This run uses the IHP SG13G2 PDK with a modified .lib file. The gates' delay, capacitance and power values were changed, so the results differ from those of the original IHP SG13G2. The other PDK files (.lef, .gds, wire RC) are unchanged.

## src/rtl/risc_controller.sv

```systemverilog
// risc_controller: instruction sequencer for the 8-bit RISC CPU.
//
// Steps a fixed 8-phase cycle per instruction and decodes the current phase,
// the instruction opcode and the ALU zero flag into the datapath strobes.
// A HLT instruction freezes the sequencer in OP_ADDR until reset.
//
// Ports:
//   clk     in   rising-edge clock
//   rst_    in   asynchronous active-low reset
//   opcode  in   [2:0] opcode field of the instruction register
//   zero    in   ALU zero flag (accumulator == 0), used only in ALU_OP
//   sel     out  address mux select: 1 = PC, 0 = IR operand address
//   rd      out  memory read
//   ld_ir   out  load instruction register
//   inc_pc  out  increment PC
//   halt    out  CPU halted
//   ld_pc   out  load PC from IR operand
//   data_e  out  drive accumulator onto data bus
//   ld_ac   out  load accumulator from ALU out
//   wr      out  memory write
//   phase   out  [2:0] current phase (debug)
module risc_controller (
  input  logic       clk,
  input  logic       rst_,
  input  logic [2:0] opcode,
  input  logic       zero,
  output logic       sel,
  output logic       rd,
  output logic       ld_ir,
  output logic       inc_pc,
  output logic       halt,
  output logic       ld_pc,
  output logic       data_e,
  output logic       ld_ac,
  output logic       wr,
  output logic [2:0] phase
);

  typedef enum logic [2:0] {
    StInstAddr  = 3'd0,
    StInstFetch = 3'd1,
    StInstLoad  = 3'd2,
    StIdle      = 3'd3,
    StOpAddr    = 3'd4,
    StOpFetch   = 3'd5,
    StAluOp     = 3'd6,
    StStore     = 3'd7
  } phase_e;

  localparam logic [2:0] OpHlt = 3'b000;
  localparam logic [2:0] OpSkz = 3'b001;
  localparam logic [2:0] OpAdd = 3'b010;
  localparam logic [2:0] OpAnd = 3'b011;
  localparam logic [2:0] OpXor = 3'b100;
  localparam logic [2:0] OpLda = 3'b101;
  localparam logic [2:0] OpSto = 3'b110;
  localparam logic [2:0] OpJmp = 3'b111;

  phase_e phase_q, phase_d;
  logic   halted_q, halted_d;

  logic is_hlt, is_skz, is_sto, is_jmp, alu_op;
  logic hlt_now;

  assign is_hlt = (opcode == OpHlt);
  assign is_skz = (opcode == OpSkz);
  assign is_sto = (opcode == OpSto);
  assign is_jmp = (opcode == OpJmp);
  assign alu_op = (opcode == OpAdd) || (opcode == OpAnd) ||
                  (opcode == OpXor) || (opcode == OpLda);

  // HLT is recognised in OP_ADDR; the same edge that sets halted must also
  // hold the phase, otherwise the sequencer would slip into OP_FETCH.
  assign hlt_now = (phase_q == StOpAddr) && is_hlt;

  // State register
  always_ff @(posedge clk or negedge rst_) begin
    if (!rst_) begin
      phase_q  <= StInstAddr;
      halted_q <= 1'b0;
    end else begin
      phase_q  <= phase_d;
      halted_q <= halted_d;
    end
  end

  // Next state
  always_comb begin
    phase_d  = phase_e'(phase_q + 3'd1);
    halted_d = halted_q | hlt_now;
    if (halted_q || hlt_now) begin
      phase_d = StOpAddr;
    end
  end

  // Output decode
  always_comb begin
    sel    = 1'b0;
    rd     = 1'b0;
    ld_ir  = 1'b0;
    inc_pc = 1'b0;
    halt   = 1'b0;
    ld_pc  = 1'b0;
    data_e = 1'b0;
    ld_ac  = 1'b0;
    wr     = 1'b0;

    unique case (phase_q)
      StInstAddr: begin
        sel = 1'b1;
      end
      StInstFetch: begin
        sel = 1'b1;
        rd  = 1'b1;
      end
      StInstLoad, StIdle: begin
        sel   = 1'b1;
        rd    = 1'b1;
        ld_ir = 1'b1;
      end
      StOpAddr: begin
        inc_pc = ~is_hlt;
        halt   = is_hlt;
      end
      StOpFetch: begin
        rd = alu_op;
      end
      StAluOp: begin
        rd     = alu_op;
        inc_pc = is_skz & zero;
        ld_pc  = is_jmp;
        data_e = is_sto;
      end
      StStore: begin
        rd     = alu_op;
        ld_ac  = alu_op;
        inc_pc = is_jmp;
        ld_pc  = is_jmp;
        wr     = is_sto;
        data_e = is_sto;
      end
    endcase

    // Once halted only the halt indication survives, whatever opcode now reads.
    if (halted_q) begin
      sel    = 1'b0;
      rd     = 1'b0;
      ld_ir  = 1'b0;
      inc_pc = 1'b0;
      halt   = 1'b1;
      ld_pc  = 1'b0;
      data_e = 1'b0;
      ld_ac  = 1'b0;
      wr     = 1'b0;
    end
  end

  assign phase = phase_q;

endmodule
```

## config.mk

```make
export PLATFORM = ihp-sg13g2
export DESIGN_NAME = risc_controller
export DESIGN_NICKNAME = d
export VERILOG_FILES = /design/src/rtl/risc_controller.sv
export SDC_FILE = /design/constraint.sdc
export NUM_CORES = 1
export LEC_CHECK = 0
export BUFFER_PORTS_ARGS = -buffer_cell sg13g2_buf_2
export CAP_MARGIN = 20
export CORE_AREA = 20 20 83 86
export DETAILED_ROUTE_END_ITERATION = 8
export DIE_AREA = 0 0 103 106
export GPL_TIMING_DRIVEN = 0
export LIB_FILES = /design/modified/sg13g2_stdcell_typ_1p20V_25C.lib
export SYNTH_ARGS = -nofsm -noshare
export SYNTH_HDL_FRONTEND = slang
export SYNTH_SLANG_ARGS = --single-unit
```

## constraint.sdc

```tcl
create_clock -name clk -period 0.8 [get_ports clk]
set_input_delay 0 -clock clk [delete_from_list [all_inputs] [get_ports clk]]
set_output_delay 0 -clock clk [all_outputs]
set_load 0.1 [all_outputs]
```

## ihp-sg13g2_excerpts/config.mk

```make
# Excerpt of ihp-sg13g2/config.mk
# A value set with ?= is a default, which the design's own settings replace.
export DONT_USE_CELLS += \
sg13g2_lgcp_1 \
sg13g2_sighold \
sg13g2_slgcp_1 \
sg13g2_dfrbp_2
export CORE_MARGIN ?= 17.5
export PLACE_DENSITY ?= 0.65
export MIN_ROUTING_LAYER    ?= Metal2
export MAX_ROUTING_LAYER    ?= Metal5
```

## ihp-sg13g2_excerpts/tech.lef

```lef
# Excerpt of ihp-sg13g2/lef/sg13g2_tech.lef
LAYER Metal1
  TYPE ROUTING ;
  DIRECTION HORIZONTAL ;
  PITCH 0.42 ;
  WIDTH 0.16 ;
END Metal1
LAYER Metal2
  TYPE ROUTING ;
  DIRECTION VERTICAL ;
  PITCH 0.48 ;
  WIDTH 0.20 ;
END Metal2
LAYER Metal3
  TYPE ROUTING ;
  DIRECTION HORIZONTAL ;
  PITCH 0.42 ;
  WIDTH 0.20 ;
END Metal3
LAYER Metal4
  TYPE ROUTING ;
  DIRECTION VERTICAL ;
  PITCH 0.48 ;
  WIDTH 0.20 ;
END Metal4
LAYER Metal5
  TYPE ROUTING ;
  DIRECTION HORIZONTAL ;
  PITCH 0.42 ;
  WIDTH 0.20 ;
END Metal5
# Excerpt of ihp-sg13g2/lef/sg13g2_stdcell.lef
SITE CoreSite
  CLASS CORE ;
  SIZE 0.48 BY 3.78 ;
END CoreSite
```

## ihp-sg13g2_excerpts/setRC.tcl

```tcl
# Excerpt of ihp-sg13g2/setRC.tcl
# kohm/um and pF/um, for estimates until the routed wires are extracted.
set_layer_rc -layer Metal2 -resistance 2.53519E-03 -capacitance 1.69121E-04
set_layer_rc -layer Metal3 -resistance 1.54329E-03 -capacitance 1.82832E-04
set_layer_rc -layer Metal4 -resistance 6.31424E-04 -capacitance 1.66454E-04
set_layer_rc -layer Metal5 -resistance 6.84051E-04 -capacitance 8.57431E-05
set_wire_rc -signal -resistance 2.07259E-03 -capacitance 1.73072E-04
set_wire_rc -clock -resistance 2.48603E-03 -capacitance 1.44812E-04
```

## ihp-sg13g2_excerpts/modified/cells.lib

```liberty
/* modified .lib (not the original values) */
/* Excerpt of the modified library that the flow read. It holds, for a selection of cell families,
   the type with the most instances after synthesis. It also covers part of the worst setup path
   after synthesis. Delay tables are given for some arcs of that path, cut to the rows and columns
   near its slews and loads. Further tables are examples, with their first few index points only.
   Other cells, attributes and tables are omitted. */
/* /design/modified/sg13g2_stdcell_typ_1p20V_25C.lib (modified) */
library (sg13g2_stdcell_typ_1p20V_25C) {
  delay_model : table_lookup;
  capacitive_load_unit (1,pf);
  leakage_power_unit : "1pW";
  time_unit : "1ns";
  voltage_unit : "1V";
  nom_voltage : 1.2;
  power_lut_template (POWER_7x7ds1) {
    variable_1 : input_transition_time;
    variable_2 : total_output_net_capacitance;
  }
  lu_table_template (TIMING_DELAY_7x7ds1) {
    variable_1 : input_net_transition;
    variable_2 : total_output_net_capacitance;
  }
  power_lut_template (passive_POWER_7x1ds1) {
    variable_1 : input_transition_time;
  }
  cell (sg13g2_a21oi_1) {
    area : 9.072;
    cell_leakage_power : 96.1607;
    pin (Y) {
      direction : "output";
      function : "!((A1*A2)+B1)";
      timing () {
        related_pin : "A1";
        timing_sense : negative_unate;
        timing_type : combinational;
        cell_rise (TIMING_DELAY_7x7ds1) {
          index_1 ("0.0186, 0.0966");
          index_2 ("0.001, 0.0234");
          values ( \
            "0.032368, 0.123305", \
            "0.050127, 0.145702" \
          );
        }
      }
    }
    pin (A1) {
      direction : "input";
      capacitance : 0.00250155;
    }
    pin (A2) {
      direction : "input";
      capacitance : 0.00253108;
    }
    pin (B1) {
      direction : "input";
      capacitance : 0.00238898;
    }
  }
  cell (sg13g2_and2_1) {
    area : 9.072;
    cell_leakage_power : 143.114;
    pin (X) {
      direction : "output";
      function : "(A*B)";
      timing () {
        related_pin : "A";
        timing_sense : positive_unate;
        timing_type : combinational;
        cell_rise (TIMING_DELAY_7x7ds1) {
          index_1 ("0.0186, 0.0966");
          index_2 ("0.001, 0.0234, 0.039");
          values ( \
            "0.0318228, 0.0648394, 0.0858168", \
            "0.0472739, 0.0807576, 0.101699" \
          );
        }
      }
    }
    pin (A) {
      direction : "input";
      capacitance : 0.00241543;
    }
    pin (B) {
      direction : "input";
      capacitance : 0.00240931;
    }
  }
  cell (sg13g2_dfrbpq_1) {
    area : 48.9888;
    cell_leakage_power : 505.411;
    pin (Q) {
      direction : "output";
      function : "IQ";
      timing () {
        related_pin : "CLK";
        timing_sense : non_unate;
        timing_type : rising_edge;
        cell_rise (TIMING_DELAY_7x7ds1) {
          index_1 ("0.0186, 0.0966");
          index_2 ("0.0648, 0.108, 0.18, 0.3");
          values ( \
            "0.198678, 0.269208, 0.386722, 0.582489", \
            "0.221041, 0.291618, 0.409207, 0.605358" \
          );
        }
      }
    }
    pin (CLK) {
      direction : "input";
      capacitance : 0.00232653;
      internal_power () {
        rise_power (passive_POWER_7x1ds1) {
          index_1 ("0.0186, 0.0966, 0.174");
          values ( \
            "0.0100526, 0.00970106, 0.00972508" \
          );
        }
      }
    }
    pin (D) {
      direction : "input";
      capacitance : 0.00119248;
    }
    pin (RESET_B) {
      direction : "input";
      capacitance : 0.00427279;
    }
    ff (IQ,IQN) {
      clear : "RESET_B'";
      clocked_on : "CLK";
      next_state : "D";
    }
  }
  cell (sg13g2_inv_1) {
    area : 5.4432;
    cell_leakage_power : 39.692;
    pin (Y) {
      direction : "output";
      function : "!(A)";
      timing () {
        related_pin : "A";
        timing_sense : negative_unate;
        timing_type : combinational;
        cell_rise (TIMING_DELAY_7x7ds1) {
          index_1 ("0.0186, 0.0966");
          index_2 ("0.001, 0.0234");
          values ( \
            "0.0168631, 0.0696155", \
            "0.0326634, 0.104451" \
          );
        }
      }
    }
    pin (A) {
      direction : "input";
      capacitance : 0.00200722;
    }
  }
  cell (sg13g2_nand3b_1) {
    area : 12.7008;
    cell_leakage_power : 111.655;
    pin (Y) {
      direction : "output";
      function : "!(!A_N*B*C)";
      timing () {
        related_pin : "C";
        timing_sense : negative_unate;
        timing_type : combinational;
        cell_fall (TIMING_DELAY_7x7ds1) {
          index_1 ("0.174, 0.3294, 0.6408");
          index_2 ("0.001, 0.0234, 0.039");
          values ( \
            "0.0896984, 0.222665, 0.306207", \
            "0.110222, 0.26213, 0.350416", \
            "0.137322, 0.327759, 0.426738" \
          );
        }
      }
    }
    pin (A_N) {
      direction : "input";
      capacitance : 0.0018225;
    }
    pin (B) {
      direction : "input";
      capacitance : 0.00243793;
    }
    pin (C) {
      direction : "input";
      capacitance : 0.00245167;
    }
  }
  cell (sg13g2_nor2_1) {
    area : 7.2576;
    cell_leakage_power : 58.0465;
    pin (Y) {
      direction : "output";
      function : "!(A+B)";
      internal_power () {
        related_pin : "B";
        rise_power (POWER_7x7ds1) {
          index_1 ("0.0186, 0.0966, 0.174");
          index_2 ("0.001, 0.0234");
          values ( \
            "0.00148145, 0.00175854", \
            "0.00142613, 0.00159055", \
            "0.00152832, 0.00157588" \
          );
        }
      }
    }
    pin (A) {
      direction : "input";
      capacitance : 0.00258458;
    }
    pin (B) {
      direction : "input";
      capacitance : 0.0024812;
    }
  }
  cell (sg13g2_nor3_1) {
    area : 9.072;
    pin (Y) {
      direction : "output";
      function : "!(A+B+C)";
      timing () {
        related_pin : "B";
        timing_sense : negative_unate;
        timing_type : combinational;
        cell_rise (TIMING_DELAY_7x7ds1) {
          index_1 ("0.0966, 0.174");
          index_2 ("0.0648, 0.108");
          values ( \
            "0.516329, 0.811145", \
            "0.537168, 0.832034" \
          );
        }
      }
    }
    pin (A) {
      direction : "input";
      capacitance : 0.00255933;
    }
    pin (B) {
      direction : "input";
      capacitance : 0.00256892;
    }
    pin (C) {
      direction : "input";
      capacitance : 0.00246395;
    }
  }
  cell (sg13g2_o21ai_1) {
    area : 9.072;
    cell_leakage_power : 135.505;
    pin (Y) {
      direction : "output";
      function : "!((A1+A2)*B1)";
      timing () {
        related_pin : "A1";
        timing_sense : negative_unate;
        timing_type : combinational;
        cell_rise (TIMING_DELAY_7x7ds1) {
          index_1 ("0.0186, 0.0966");
          index_2 ("0.001, 0.0234, 0.039");
          values ( \
            "0.0481259, 0.161011, 0.238308", \
            "0.0686508, 0.184343, 0.261844" \
          );
        }
      }
    }
    pin (A1) {
      direction : "input";
      capacitance : 0.00279839;
    }
    pin (A2) {
      direction : "input";
      capacitance : 0.0027727;
    }
    pin (B1) {
      direction : "input";
      capacitance : 0.00266399;
    }
  }
  cell (sg13g2_or3_1) {
    area : 12.7008;
    cell_leakage_power : 129.238;
    pin (X) {
      direction : "output";
      function : "(A+B+C)";
      timing () {
        related_pin : "A";
        timing_sense : positive_unate;
        timing_type : combinational;
        cell_rise (TIMING_DELAY_7x7ds1) {
          index_1 ("0.0186, 0.0966");
          index_2 ("0.001, 0.0234");
          values ( \
            "0.0406705, 0.0832841", \
            "0.0664285, 0.109291" \
          );
        }
      }
    }
    pin (A) {
      direction : "input";
      capacitance : 0.00171219;
    }
    pin (B) {
      direction : "input";
      capacitance : 0.00166824;
    }
    pin (C) {
      direction : "input";
      capacitance : 0.00158603;
    }
  }
  cell (sg13g2_xnor2_1) {
    area : 14.5152;
    cell_leakage_power : 142.18;
    pin (Y) {
      direction : "output";
      function : "!(A^B)";
      timing () {
        related_pin : "A";
        timing_sense : non_unate;
        timing_type : combinational;
        cell_rise (TIMING_DELAY_7x7ds1) {
          index_1 ("0.0186, 0.0966, 0.174");
          index_2 ("0.001, 0.0234");
          values ( \
            "0.0310058, 0.106257", \
            "0.0467045, 0.124592", \
            "0.0564569, 0.140429" \
          );
        }
      }
      internal_power () {
        related_pin : "B";
        rise_power (POWER_7x7ds1) {
          index_1 ("0.0186, 0.0966");
          index_2 ("0.001, 0.0234");
          values ( \
            "0.00564781, 0.00562434", \
            "0.0054084, 0.00552034" \
          );
        }
      }
    }
    pin (A) {
      direction : "input";
      capacitance : 0.00556557;
    }
    pin (B) {
      direction : "input";
      capacitance : 0.00503743;
    }
  }
}
```

# results with the modified .lib
Cells and area after synthesis, for the excerpt's cell types
{ "synth_cell_usage": {"columns": ["cell", "count", "total_area_um2"], "rows": [
  ["nor2_1", 6, 43.5],
  ["dfrbpq_1", 4, 196.0],
  ["and2_1", 4, 36.3],
  ["xnor2_1", 3, 43.5],
  ["nand3b_1", 2, 25.4],
  ["a21oi_1", 2, 18.1],
  ["or3_1", 1, 12.7],
  ["nor3_1", 1, 9.1],
  ["o21ai_1", 1, 9.1],
  ["inv_1", 1, 5.4],
  ["other types (8)", 12, 121.6],
  ["all cells", 37, 520.7]
]} }

Worst setup path after synthesis, arc by arc
Ideal clock, no wire load.
{ "synth_launch": {"kind": "register to output", "launch_clk_at_ns": 0.0000} }
{ "synth_path_arcs": {"columns": ["cell", "pins", "edge_in_out", "input_transition_ns", "load_cap_pF", "cell_delay_ns", "out_arrival_ns"], "rows": [
  ["dfrbpq_1", "CLK -> Q", "rise -> rise", 0.0000, 0.1202, 0.2838, 0.2838],
  ["nand3b_1", "C -> Y", "rise -> fall", 0.2899, 0.0099, 0.1634, 0.4471],
  ["nor3_1", "B -> Y", "fall -> rise", 0.1210, 0.1000, 0.7631, 1.2103]
]} }
{ "synth_path_end": {"t_arrival_ns": 1.2103, "required_time_ns": 0.8000, "setup_slack_ns": -0.4103} }

# results with the modified .lib
==> metrics <==
Crit path max-delay family simple AND/OR/NAND/NOR gates; crit start category flop; n_taps 0; Post-Route WL 1390 um; Post-DP HPWL 1160 um; sequential area share after synthesis 0.376; overall global routing resource usage 0.0194; DR DRC count 0; hold_buf cts 0; final setup violation count 0; Synth top area share 0.376; diode count 0; Synth Register Bits 4; most frequent cells after synthesis 6 x nor2_1, 4 x and2_1, 4 x dfrbpq_1, 4 x nor2b_1, 3 x xnor2_1; post-cts resize count 0; Worst path depth 5; Final Max Slew Viols 0; Max Cap Viol 0; Worst setup EP type primary output; Clock Sinks 4; most common cell in the netlist nor2_1; crit path from halted_q$_DFF_PN0_; cell accounting for the most synthesized area dfrbpq_1; core area 0.00377 mm2; YS warnings 1; initial antenna violation count 0; routed via count 300; worst path bufs/invs 2; drt initial violations 20; RSZ-0062 raised after global routing false; worst slew pin tran 0.127 ns; Final Wtd Congestion 0.509; Die Area 0.0109 mm2; Buffers on Ports 17; Clk Latency, worst-skew pair 0.07 ns; hold crit path type in2async; Pleak 171 nW; Finished Layout Cells 59; Worst-path clk slew 0.02 ns; Fin. Hold Viols 0; critical path class reg2out; fin crit period 0.642 ns; Cells after DPL 55; Clock Skew 0.00147 ns; syn avg cell area 14.1 um2; pwr dens 615 mW/mm2; vias per cell 5.08; post-synthesis net count 43; R2R depth 3; flop-to-flop setup slack 0.37 ns; worst-path fanout max 8; period utilization 0.802; f_max 1560 MHz; first-pass GRT wire length 2220 um; final worst setup slack 0.158 ns; hold_ws 0.0334 ns; FP Rows 16; synth top area cells dfrbpq_1 38%, nor2_1 8.4%, xnor2_1 8.4%; final cell utilization of the core 0.195; vias in the first global route 329; Nets 66; slew margin rel. 0.949; largest net degree at the start of global routing 9; layout cell share with drive strength beyond 1 0.475; CTS Buffer Depth 2; drt pass-1 iters 4; Antenna Nets Post-Route 0; die width 103 um; CTS tree done; maximum vdd drop 2.10 mV; status completed; critical path, cell by cell buf_1, nand3b_1, nor3_2, and2_2, buf_2; per-cell routed wire length 23.5 um; CTS root buf buf_2; H-Tree Depth 1; Placement Setup Slack 0.224 ns; Syn Inst Count 37; Post-CTS Setup Inserts 0; Crit-path slowest cell nand3b_1; RR Startpoint phase[2]$_DFF_PN0_; initial core utilization 0.138; crit path capture wr; synth unique cells 18; max-fanout violation count 0; Synth Flop Type dfrbpq_1; WP data required 0.80 ns; Die H 106 um; CP Data Arrival Time 0.64 ns; Area Overhead vs Synth 41.1%; CTS Buf Count 3; I/O Pins 18; Mapped Area 521 um2; slowest stage delay, CP 0.15 ns; total global routing overflow 0; FF-to-FF End halted_q$_DFF_PN0_
logic make-up (layout without fill, tap and decap cells):
group | after synthesis | after routing | synth area share
and+or+nand+nor | 26 | 26 | 0.477
AOI/OAI and AO/OA | 3 | 3 | 0.0523
DFF | 4 | 4 | 0.376
xor gates and xnor gates | 3 | 3 | 0.0836
buffers and inverters | 1 | 23 | 0.0105
worst min path at each step:
stage                     from                 end  slack [ns]  cells past startpoint
final                     rst_  phase[2]$_DFF_PN0_        0.03                      1
after global routing      rst_  phase[2]$_DFF_PN0_        0.03                      1
after CTS                 rst_  halted_q$_DFF_PN0_        0.03                      1
after detailed placement  rst_  halted_q$_DFF_PN0_        0.11                      1
after global placement    rst_  halted_q$_DFF_PN0_        0.10                      1
after floorplan           rst_  halted_q$_DFF_PN0_        0.06                      0
power breakdown:
group	switching [mW]	total (mW)	internal, mW
Sequential	0.00721	0.255	0.248
Combinational	0.0711	0.0947	0.0236
Clock	0.0547	0.102	0.0474
stage by stage:
step	TNS [ns]	instance area, um2	power [mW]
after floorplan	-0.343	541	0.324
after global placement	0	695	0.350
after detailed placement	0	702	0.352
after CTS	0	735	0.458
after global routing	0	735	0.478
final	0	735	0.452
cells in the final DEF (no fill, tap or decap):
cell / netlist / layout
dfrbpq_2: 0 / 3
a21oi_2: 0 / 1
nand2_1: 1 / 1
or2_2: 1 / 1
or3_1: 1 / 1
nand3_1: 1 / 1
nand4_1: 1 / 1
nor2_1: 6 / 6
xnor2_1: 3 / 3
o21ai_1: 1 / 1
nand3b_1: 2 / 2
nor3_2: 1 / 2
dfrbpq_1: 4 / 1
nor2b_1: 4 / 4
nand2b_1: 2 / 2
buf_1: 0 / 1
inv_1: 1 / 2
a21oi_1: 2 / 1
buf_2: 0 / 20
and2_2: 0 / 1
and3_1: 1 / 1
and2_1: 4 / 3
area by class of cell:
class / instances / area (um2)
Sequential cell: 4 / 201
Timing Repair Buffer: 18 / 161
Clock buffer: 3 / 27.2
Clock inverter: 1 / 5.44
Inverter: 1 / 5.44
Fill cell: 291 / 3040
Multi-Input combinational cell: 32 / 334
worst register-to-register path: stages, from the launching register on:
cell,delay [ns]
dfrbpq_2,0.13
nor2b_1,0.09
nand3_1,0.09
nand2b_1,0.05
state kept, by name, summed over array words and instances (netlist names):
| register | count |
|---|---|
| phase | 3 |
| halted_q | 1 |
routing by layer:
layer,share of wire,GRT usage,wire length [um]
Metal5,0,0,0
Metal4,0,0,0
Metal3,0.48,0.0319,667
Metal2,0.52,0.0478,720
Note: power is estimated with default switching activity, not from simulation.
